$ cat config.mk
export PLATFORM = ihp-sg13g2
export DESIGN_NAME = seq_pattern_gen_flat
export DESIGN_NICKNAME = d
export VERILOG_FILES = /design/src/rtl/seq_pattern_gen_if.sv /design/src/rtl/seq_pattern_gen.sv /design/src/flat_wrapper.sv
export SDC_FILE = /design/constraint.sdc
export NUM_CORES = 1
export LEC_CHECK = 0
export ABC_AREA = 1
export BUFFER_PORTS_ARGS = -buffer_cell sg13g2_buf_2
export CAP_MARGIN = 5
export CORE_AREA = 18 18 81 84
export DETAILED_ROUTE_END_ITERATION = 8
export DIE_AREA = 0 0 99 102
export HOLD_SLACK_MARGIN = 0.1
export PLACE_DENSITY_LB_ADDON = 0.3
export SLEW_MARGIN = 30
export SYNTH_ARGS = -nofsm -noshare
export SYNTH_HDL_FRONTEND = slang
export SYNTH_SLANG_ARGS = --single-unit
$ cat constraint.sdc
create_clock -name clk -period 3.19 [get_ports clk]
set_clock_uncertainty 0.15 [all_clocks]
set_input_delay 0.638 -clock clk [delete_from_list [all_inputs] [get_ports clk]]
set_output_delay 0.638 -clock clk [all_outputs]
set_load 0.01 [all_outputs]
$ cat src/rtl/seq_pattern_gen_if.sv
//==============================================================================
// Module      : seq_pattern_gen_if
// Description : Load handshake and serial stream bundle for seq_pattern_gen.
// Revision    : 1.0 - initial release
//==============================================================================
`default_nettype none

interface seq_pattern_gen_if #(
  parameter int WIDTH = 8,
  parameter int LEN_W = $clog2(WIDTH + 1)
);
  logic             load_valid;
  logic             load_ready;
  logic [WIDTH-1:0] load_data;
  logic [LEN_W-1:0] load_len;
  logic             dout;
  logic             dout_valid;
  logic             busy;
  logic             done;

  modport master (
    output load_valid, load_data, load_len,
    input  load_ready, dout, dout_valid, busy, done
  );

  modport slave (
    input  load_valid, load_data, load_len,
    output load_ready, dout, dout_valid, busy, done
  );
endinterface

`default_nettype wire

$ cat src/rtl/seq_pattern_gen.sv
//==============================================================================
// Module      : seq_pattern_gen
// Description : MSB-first bit-serial pattern transmitter with gapless chaining.
//               Optional word repeat enabled by SEQ_PATTERN_GEN_REPEAT_EN.
// Revision    : 1.0 - initial release
//==============================================================================
`default_nettype none

module seq_pattern_gen #(
  parameter int WIDTH = 8,
  parameter int LEN_W = $clog2(WIDTH + 1)
) (
  input  wire logic          clk,
  input  wire logic          reset_n,
`ifdef SEQ_PATTERN_GEN_REPEAT_EN
  input  wire logic          repeat_req,
`endif
  seq_pattern_gen_if.slave   bus
);

  typedef enum logic [0:0] {
    S_IDLE  = 1'b0,
    S_SHIFT = 1'b1
  } state_t;

  localparam logic [LEN_W-1:0] C_LEN_MAX = LEN_W'(WIDTH);
  localparam logic [LEN_W-1:0] C_ONE     = LEN_W'(1);
  localparam logic [LEN_W-1:0] C_TWO     = LEN_W'(2);

  state_t           r_state, w_state_nxt;
  logic [WIDTH-1:0] r_sreg, w_sreg_nxt;
  logic [LEN_W-1:0] r_cnt, w_cnt_nxt;
  logic             r_dout, w_dout_nxt;
  logic             r_dv, w_dv_nxt;
  logic             r_busy, w_busy_nxt;
  logic             r_done, w_done_nxt;

  logic [LEN_W-1:0] w_len_eff;
  logic [WIDTH-1:0] w_aligned;
  logic             w_fire;
  logic             w_ld;
  logic [WIDTH-1:0] w_ld_word;
  logic [LEN_W-1:0] w_ld_len;

  // Counter holds the bits still to be shown, including the one on dout now.
  assign bus.load_ready = (r_state == S_IDLE) || (r_state == S_SHIFT && r_cnt == C_ONE);
  assign w_fire         = bus.load_valid && bus.load_ready;

  assign w_len_eff = (bus.load_len == '0 || bus.load_len > C_LEN_MAX) ? C_LEN_MAX : bus.load_len;
  // Left shift drops the don't-care bits above len-1 off the top.
  assign w_aligned = bus.load_data << (C_LEN_MAX - w_len_eff);

`ifdef SEQ_PATTERN_GEN_REPEAT_EN
  logic [WIDTH-1:0] r_save_word;
  logic [LEN_W-1:0] r_save_len;

  always_ff @(posedge clk or negedge reset_n) begin
    if (!reset_n) begin
      r_save_word <= '0;
      r_save_len  <= '0;
    end else if (w_fire) begin
      r_save_word <= w_aligned;
      r_save_len  <= w_len_eff;
    end
  end
`endif

  always_comb begin
    w_state_nxt = r_state;
    w_sreg_nxt  = r_sreg;
    w_cnt_nxt   = r_cnt;
    w_dout_nxt  = 1'b0;
    w_dv_nxt    = 1'b0;
    w_busy_nxt  = 1'b0;
    w_done_nxt  = 1'b0;
    w_ld        = 1'b0;
    w_ld_word   = w_aligned;
    w_ld_len    = w_len_eff;

    if (w_fire) begin
      w_ld = 1'b1;
    end
`ifdef SEQ_PATTERN_GEN_REPEAT_EN
    else if (r_state == S_SHIFT && r_cnt == C_ONE && repeat_req) begin
      w_ld      = 1'b1;
      w_ld_word = r_save_word;
      w_ld_len  = r_save_len;
    end
`endif

    if (w_ld) begin
      w_state_nxt = S_SHIFT;
      w_dout_nxt  = w_ld_word[WIDTH-1];
      w_sreg_nxt  = w_ld_word << 1;
      w_cnt_nxt   = w_ld_len;
      w_dv_nxt    = 1'b1;
      w_busy_nxt  = 1'b1;
      w_done_nxt  = (w_ld_len == C_ONE);
    end else if (r_state == S_SHIFT && r_cnt > C_ONE) begin
      w_dout_nxt  = r_sreg[WIDTH-1];
      w_sreg_nxt  = r_sreg << 1;
      w_cnt_nxt   = r_cnt - C_ONE;
      w_dv_nxt    = 1'b1;
      w_busy_nxt  = 1'b1;
      w_done_nxt  = (r_cnt == C_TWO);
    end else begin
      w_state_nxt = S_IDLE;
    end
  end

  always_ff @(posedge clk or negedge reset_n) begin
    if (!reset_n) begin
      r_state <= S_IDLE;
      r_sreg  <= '0;
      r_cnt   <= '0;
      r_dout  <= 1'b0;
      r_dv    <= 1'b0;
      r_busy  <= 1'b0;
      r_done  <= 1'b0;
    end else begin
      r_state <= w_state_nxt;
      r_sreg  <= w_sreg_nxt;
      r_cnt   <= w_cnt_nxt;
      r_dout  <= w_dout_nxt;
      r_dv    <= w_dv_nxt;
      r_busy  <= w_busy_nxt;
      r_done  <= w_done_nxt;
    end
  end

  assign bus.dout       = r_dout;
  assign bus.dout_valid = r_dv;
  assign bus.busy       = r_busy;
  assign bus.done       = r_done;

endmodule

`default_nettype wire

$ cat src/flat_wrapper.sv
// flat-port wrapper written by rule: the top's interface ports become plain ports
module seq_pattern_gen_flat 
#(
  parameter int WIDTH = 8,
  parameter int LEN_W = $clog2(WIDTH + 1)
)
  (clk, reset_n, bus_load_valid, bus_load_data, bus_load_len, bus_load_ready, bus_dout, bus_dout_valid, bus_busy, bus_done);
  seq_pattern_gen_if #(.WIDTH(WIDTH), .LEN_W(LEN_W)) bus_i ();
  input  wire logic clk;
  input  wire logic reset_n;
  input wire logic [$bits(bus_i.load_valid)-1:0] bus_load_valid;
  input wire logic [$bits(bus_i.load_data)-1:0] bus_load_data;
  input wire logic [$bits(bus_i.load_len)-1:0] bus_load_len;
  output wire logic [$bits(bus_i.load_ready)-1:0] bus_load_ready;
  output wire logic [$bits(bus_i.dout)-1:0] bus_dout;
  output wire logic [$bits(bus_i.dout_valid)-1:0] bus_dout_valid;
  output wire logic [$bits(bus_i.busy)-1:0] bus_busy;
  output wire logic [$bits(bus_i.done)-1:0] bus_done;
  assign bus_i.load_valid = bus_load_valid;
  assign bus_i.load_data = bus_load_data;
  assign bus_i.load_len = bus_load_len;
  assign bus_load_ready = bus_i.load_ready;
  assign bus_dout = bus_i.dout;
  assign bus_dout_valid = bus_i.dout_valid;
  assign bus_busy = bus_i.busy;
  assign bus_done = bus_i.done;
  seq_pattern_gen #(.WIDTH(WIDTH), .LEN_W(LEN_W)) u_core (.clk(clk), .reset_n(reset_n), .bus(bus_i));
endmodule
; ---- Yosys cells after proc, flatten, opt, wreduce, memory -nomap -nowiden
; Cells that the tools add are included.
[op_classes]
n_addsub = 2
n_lt_le_gt_ge = 2
eq_ne = 4
n_shift = 1
n_mux = 14
bitwise_logic = 1
reduce_logical = 7
[ops]
columns = cell, n
row1 = 8-bit 2-to-1 mux, 2
row2 = 4-bit 2-to-1 mux, 3
row3 = 1-bit 2-to-1 mux, 9
row4 = "4-bit by 1-bit == test with 1-bit output, second input constant", 2
row5 = 8-bit by 4-bit << shifter with 8-bit output, 1
row6 = "4-bit by 2-bit == test with 1-bit output, second input constant", 1
row7 = "4-bit by 1-bit greater-than comparator with 1-bit output, second input constant", 1
row8 = "4-bit greater-than comparator, second input constant", 1
row9 = 4-bit logical NOT, 1
row10 = "4-bit by 1-bit subtractor with 4-bit output, second input constant", 1
row11 = "4-bit subtractor, first input constant", 1
row12 = 1-bit logical AND, 3
row13 = 1-bit logical OR, 2
row14 = "2-bit by 1-bit != test with 1-bit output, second input constant", 1
row15 = 2-bit nonzero test, 1
row16 = 1-bit NOT, 1
[word_totals]
regBits = 16
inputBits = 15
out_inout_bits = 5

; ---- Longest topological paths before layout
; Gate-level depths: netlist of run 1.
[depth]
word_depth = 6
ltp_mapped = 10

; ---- Worst setup path before layout of run 1
; Ideal clock, no wire load.
[synth_path]
path_type = input -> register
startpoint = input bus_load_len[3]
endpoint = register u_core.r_sreg[7]
arrival_ps = 1212
path_slack_ps = 1711
path_stages = 10
n_path_buf = 0
path_cell_list = inv_1 nand3_1 nand2_2 inv_1 nand2_1 nand2_1 nand2_1 nand2_1 nor2_1 nor2b_2
[synth_via]
elab_chain_cells = 6
elab_cells_between_ends = 7
cone_classes = add/sub (1) / order compare (1) / shift (1) / mux (2) / reduce/logical (2)
[synth_lines]
columns = element, line
row1 = start: declaration, flat_wrapper.sv:13  ; input wire logic [$bits(bus_i.load_len)-1:0] bus_load_len;
row2 = 4-bit greater-than comparator or 4-bit logical NOT (tied branches), seq_pattern_gen.sv:49  ; assign w_len_eff = (bus.load_len == '0 || bus.load_len > C_LEN_MAX) ? C_LEN_MAX : bus.load_len;
row3 = 1-bit logical OR, seq_pattern_gen.sv:49
row4 = 4-bit 2-to-1 mux *, seq_pattern_gen.sv:49
row5 = 4-bit subtractor *, seq_pattern_gen.sv:51  ; assign w_aligned = bus.load_data << (C_LEN_MAX - w_len_eff);
row6 = 8-bit by 4-bit << shifter with 8-bit output *, seq_pattern_gen.sv:51
row7 = 8-bit 2-to-1 mux *, seq_pattern_gen.sv:91  ; if (w_ld) begin
row8 = end signal: assignment, seq_pattern_gen.sv:122  ; r_sreg <= w_sreg_nxt;
row9 = end: declaration, seq_pattern_gen.sv:31  ; logic [WIDTH-1:0] r_sreg, w_sreg_nxt;
; Mark *: on every way between the ends. The rest lies on a longest branch, timed or not.
; A chain may end at the register's enable or synchronous reset.

; ---- Worst setup path after layout of run 1
[layout_path]
startpoint = register u_core.r_cnt[0]
endpoint = output bus_load_ready
[layout_via]
elab_chain_cells = 3
[layout_lines]
columns = element, line
row1 = start: declaration, seq_pattern_gen.sv:32  ; logic [LEN_W-1:0] r_cnt, w_cnt_nxt;
row2 = start signal: assignment, seq_pattern_gen.sv:123  ; r_cnt <= w_cnt_nxt;
row3 = 4-bit by 1-bit == test with 1-bit output, seq_pattern_gen.sv:46  ; assign bus.load_ready = (r_state == S_IDLE) || (r_state == S_SHIFT && r_cnt == C_ONE);
row4 = 1-bit logical AND, seq_pattern_gen.sv:46
row5 = 1-bit logical OR, seq_pattern_gen.sv:46
row6 = end: declaration, flat_wrapper.sv:14  ; output wire logic [$bits(bus_i.load_ready)-1:0] bus_load_ready;
; No other way between the ends.

==> results of run 1 <==
## cells by family after synthesis
group | count (synthesis)
AO/OA/AOI/OAI | 23
XOR/XNOR | 1
buffers and inverters | 17
flip-flops | 15
AND/OR/NAND/NOR | 101
## critical path, stage by stage, from the launching register on
cell and delay [ps]:
dfrbpq_1 220, inv_1 60, nor2_1 100, nand2_1 70, nand2_1 70, buf_2 100
## sequential cells by signal (all words and copies together) (netlist names)
register               count
u_core.bus.done            1
u_core.bus.dout            1
u_core.bus.dout_valid      1
u_core.r_cnt               4
u_core.r_sreg              7
u_core.r_state             1
## path summary, 6_finish.rpt
kind	startpoint	end	cells after the start
min reg2reg	u_core.r_sreg[1]$_DFFE_PN0P_	u_core.r_sreg[1]$_DFFE_PN0P_	2
max reg2reg	u_core.r_cnt[0]$_DFFE_PN0P_	u_core.r_sreg[4]$_DFFE_PN0P_	12
max	u_core.r_cnt[0]$_DFFE_PN0P_	bus_load_ready	5
min in group asynchronous	reset_n	u_core.r_cnt[2]$_DFFE_PN0P_	1
min	u_core.r_sreg[1]$_DFFE_PN0P_	u_core.r_sreg[1]$_DFFE_PN0P_	2
max in group asynchronous	reset_n	u_core.r_sreg[2]$_DFFE_PN0P_	2
## layout make-up
type,count,share of cell area (%)
Inverter,14,3.73
Timing Repair Buffer,24,9.98
Clock inverter,1,0.260
Clock buffer,5,2.17
Multi-Input combinational cell,125,48.7
Sequential cell,15,35.2
## stage by stage
step           util [%]  std cells  hold WS, ps  setup WS [ps]  total power, uW
4_1_cts            52.1        184          160           1590              785
3_5_place_dp       50.9        178          145           1420              711
6_report           52.1        184          160           1600              781
2_1_floorplan         -        157          120           1710              635
5_1_grt            52.1        184          196           1500              839
3_3_place_gp       50.9        178          146           1450              705
## layer usage
metal / track usage (%) / vias up / routed length [um]
Metal4: 0 / 0 / 101
Metal5: 0 / - / 0
Metal1: - / 556 / -
Metal3: 8.62 / 20 / 1580
Metal2: 13.3 / 445 / 1770
## report_power, final
group / switching (uW) / internal, uW / total, uW
Sequential: 27.8 / 383 / 411
Combinational: 180 / 116 / 296
Clock: 41.9 / 31.9 / 73.8
Total: 250 / 530 / 781
## layout by cell type (no fill, tap or decap)
cell,synthesis,layout
a21oi_1,9,9
a22oi_1,1,1
and2_1,1,1
buf_1,1,5
buf_2,0,24
dfrbpq_1,15,15
inv_1,13,14
inv_2,1,1
nand2_1,56,56
nand2_2,5,5
nand2b_1,1,1
nand3_1,8,8
nor2_1,21,21
nor2_2,2,2
nor2b_1,5,5
nor2b_2,1,1
o21ai_1,13,13
or2_1,1,1
xnor2_1,1,1
==> flow_summary.toml, run 1 <==
[status]
status = "completed"

[placed_design]
routabilityCongestion = 0.505
post_dp_cell_area_mm2 = 0.00204
port-buffer-count = 19
dpl.hpwl_um = 2860

[cts]
clock_latency_ps = 180
cts_sinks = 15
numCtsBuffers = 5
postCtsSetupBuffers = 0
cts_tree = "built"
htreeDepth = 2
hold_buffers = 0
clk_pin_slew_ps = 50
cts_buffer_depth = 2
cts-resized-gates = 0
cts-root-buf = "buf_2"

[timing]
final.setup.tns_ps = 0
setup_viol = 0
period_needed_ps = 1590
worst_pin_slew_ps = 361
finalHoldViolCount = 0
drv_fanout = 0
rsz0062_at_grt = "no"
period_share_pct = 49.9
max_freq_ghz = 0.628
slew_viol_final = 0
slew_headroom_pct = 85.6

[final_layout]
final_layout_size_suffix_gt1_share_pct = 17.9
nets = 200
seqCellArea_um2 = 735
fin_area_mm2 = 0.00209
area_delta_synth_final_pct = 12.0
multi_input_area_mm2 = 0.00102
fillers = 259
diodes = 0

[drt]
drtIter0Drc = 54
postRouteAntennaNets = 0
firstDrtPassIters = 4
routed_wirelength_um = 3440
via_per_inst = 5.55
drc = 0
via_count = 1021
wl_per_cell_um = 18.7

[power]
ir_drop_mv = 1.55
leakage_uw = 0.125
power.density_mw_per_mm2 = 373

[synthesis]
syn_avg_cell_area_um2 = 11.9
synth_area_leaders = "dfrbpq_1 39%, nand2_1 22%, nor2_1 8.2%"
synth_mux_area_share_pct = 0
yosys.cell_types.count = 19
synth-seq-cells = 15
synth_comb_area_leader = "simple AND/OR/NAND/NOR gates"
synth_compound_area_share_pct = 11.3
yosysWarnings = 1
synth_common_cells = "56 x nand2_1, 21 x nor2_1, 15 x dfrbpq_1"
syn_area_mm2 = 0.00187
yosysTopAreaCellShare_pct = 39.4
yosys.area_share.xor_xnor_pct = 0.777
ys.flop_type = "dfrbpq_1"
syn_nets = 172
yosysSeqAreaShare_pct = 39.4
synth_most_common_cell = "nand2_1"
netlist_instances = 157
yosysTopAreaCell = "dfrbpq_1"
synth_simple_gate_area_share_pct = 42.5

[worst_setup_path]
path_max_fanout = 4
r2r_slack_ps = 1670
worstPathRequired_ps = 2400
path_class = "register to output port"
start_kind = "register"
crit_arrival_ps = 800
cp-end-kind = "output port"

[global_routing]
grt_max_degree = 9
antenna_found_initial = 0
grt_overflow = 0
grt_pass1_wl_um = 5920
grt_pass1_vias = 1054
grt_use_total_pct = 5.36

[floorplan]
start_util_pct = 46.6
floorplan.die.height_um = 102
die_w_um = 99
num_rows = 17
tap_cells = 0
ios = 20
dieArea_mm2 = 0.0101
coreArea_mm2 = 0.00401

[hold_path]
hp-class = "register to register"

[job]
drv_cap = 0
No activity file was read; power rests on OpenSTA's default activity.
==> run 2: changes to the inputs <==
Clock period 3.19 ns to 1.4 ns, I/O delays scaled along.
==> flow_summary.toml, run 2 (synthesis gave the netlist of run 1 again) <==
[drt]
routed_wirelength_um = 3450
firstDrtPassIters = 4
drtIter0Drc = 57
via_count = 1034
wl_metal3_um = 1600
wl_metal2_um = 1740
wl_metal4_um = 103
drc = 0
via_per_inst = 5.50
postRouteAntennaNets = 0
wl_per_cell_um = 18.3

[global_routing]
grt_use_total_pct = 5.39
antenna_found_initial = 0
grt_pass1_wl_um = 6000
grt_max_degree = 9
grt_pass1_vias = 1063
grt_overflow = 0

[job]
drv_cap = 0

[floorplan]
floorplan.die.height_um = 102
die_w_um = 99
ios = 20
coreArea_mm2 = 0.00401
num_rows = 17
dieArea_mm2 = 0.0101
tap_cells = 0
start_util_pct = 46.6

[timing]
max_freq_ghz = 0.773
period_needed_ps = 1290
slew_viol_final = 0
rsz0062_at_grt = "no"
drv_fanout = 0
fin_ws_ps = 107
period_share_pct = 92.4
finalHoldViolCount = 0
slew_headroom_pct = 90.4
final.setup.tns_ps = 0
worst_pin_slew_ps = 241
setup_viol = 0

[hold_path]
holdPathStages = 2
min_to = "u_core.bus.dout$_DFF_PN0_"
min_from = "u_core.r_sreg[7]$_DFFE_PN0P_"
hp-class = "register to register"

[final_layout]
area_delta_synth_final_pct = 13.5
final_layout_size_suffix_gt1_share_pct = 17.6
largest_reg_flops = 7
nets = 204
layout_common_cells = "56 x nand2_1, 24 x buf_2, 21 x nor2_1"
fillers = 257
final_common_cell = "nand2_1"
multi_input_area_mm2 = 0.00102
seqCellArea_um2 = 735
diodes = 0
largest_register = "u_core.r_sreg"
reg_top3 = "u_core.r_sreg x7, u_core.r_cnt x4"

[power]
leakage_uw = 0.123
ir_drop_mv = 8.47
total_power_uw = 1800
power.density_mw_per_mm2 = 850

[worst_setup_path]
path_max_fanout = 6
timing.rr.end = "u_core.r_sreg[6]$_DFFE_PN0P_"
crit_slowest_cell = "dfrbpq_1"
r2r_slack_ps = 110
worstPathRequired_ps = 1320
path_delay_family = "simple AND/OR/NAND/NOR gates"
slowest_delay_ps = 220
worst-path-buf-inv = 2
crit_chain = "inv_1, nor2_1, nand2_1, nand2_1, nand2_2, buf_1, nand2_1, nor2_1, a21oi_1, nand2_1"
crit_arrival_ps = 1210
cp_common_cell = "nand2_1"
reg2reg_depth = 10
path_class = "register to register"
cp-end-kind = "register"
r2r_start = "u_core.r_cnt[0]$_DFFE_PN0P_"
start_kind = "register"

[cts]
numCtsBuffers = 5
clk_pin_slew_ps = 50
clock_latency_ps = 180
cts-resized-gates = 0
cts_tree = "built"
htreeDepth = 2
cts_sinks = 15
cts-root-buf = "buf_2"
hold_buffers = 0
cts_buffer_depth = 2

[placed_design]
dpl.hpwl_um = 2890
place_ws_ps = 16.9
routabilityCongestion = 0.501
port-buffer-count = 19

[status]
status = "completed"
-- run 2: cell count changes in the layout (fill, tap and decap cells not counted), sizes merged --
| cell | delta |
|---|---|
| buf | +4 |
-- run 2: through the flow --
step	hold WS [ps]	instances	area (um^2)	util (%)
2_1_floorplan	120	157	1870	-
3_3_place_gp	129	180	2050	51.2
4_1_cts	155	186	2100	52.5
6_report	153	188	2120	52.9
3_5_place_dp	136	180	2050	51.2
5_1_grt	179	188	2120	52.9
-- run 2: repair_timing --
action	4_1_cts	5_1_grt
hold endpoints to repair	0	0
setup buffers	0	2
setup endpoints to repair	0	2
-- run 2: cell type report --
class	count	share of cell area, %
clock buffer	5	2.14
clock inverter	1	0.257
inverter	14	3.68
multi-input combinational	125	48.0
sequential	15	34.7
timing repair buffer	28	11.2
-- run 2: worst min-delay path: stages, from the launching register on --
cell and delay, ps:
dfrbpq_1 180, nand2_1 40, nand2_1 50
-- run 2: worst max path at each step --
stage | from | end | cells past startpoint | slack (ps)
global placement | bus_load_len[0] | u_core.r_sreg[4]$_DFFE_PN0P_ | 9 | 60
finish | u_core.r_cnt[0]$_DFFE_PN0P_ | u_core.r_sreg[6]$_DFFE_PN0P_ | 10 | 110
detailed placement | bus_load_len[0] | u_core.r_sreg[4]$_DFFE_PN0P_ | 9 | 20
CTS | u_core.r_cnt[0]$_DFFE_PN0P_ | u_core.r_sreg[4]$_DFFE_PN0P_ | 10 | 90
global route | u_core.r_cnt[0]$_DFFE_PN0P_ | u_core.r_sreg[4]$_DFFE_PN0P_ | 10 | 1
floorplan | u_core.r_cnt[1]$_DFFE_PN0P_ | u_core.r_cnt[1]$_DFFE_PN0P_ | 7 | 250
-- run 2: power by group --
part	total [uW]	switching (uW)	internal, uW
combinational	700	421	280
sequential	939	65.6	873
clock	162	89.4	72.5
total	1800	576	1230
-- run 2: metal layers --
metal / vias to the layer above / global-route usage (%) / share of wire [%]
Metal1: 570 / - / -
Metal2: 444 / 13.2 / 51
Metal3: 20 / 8.77 / 46
Metal4: 0 / 0 / 3.0
Metal5: - / 0 / 0
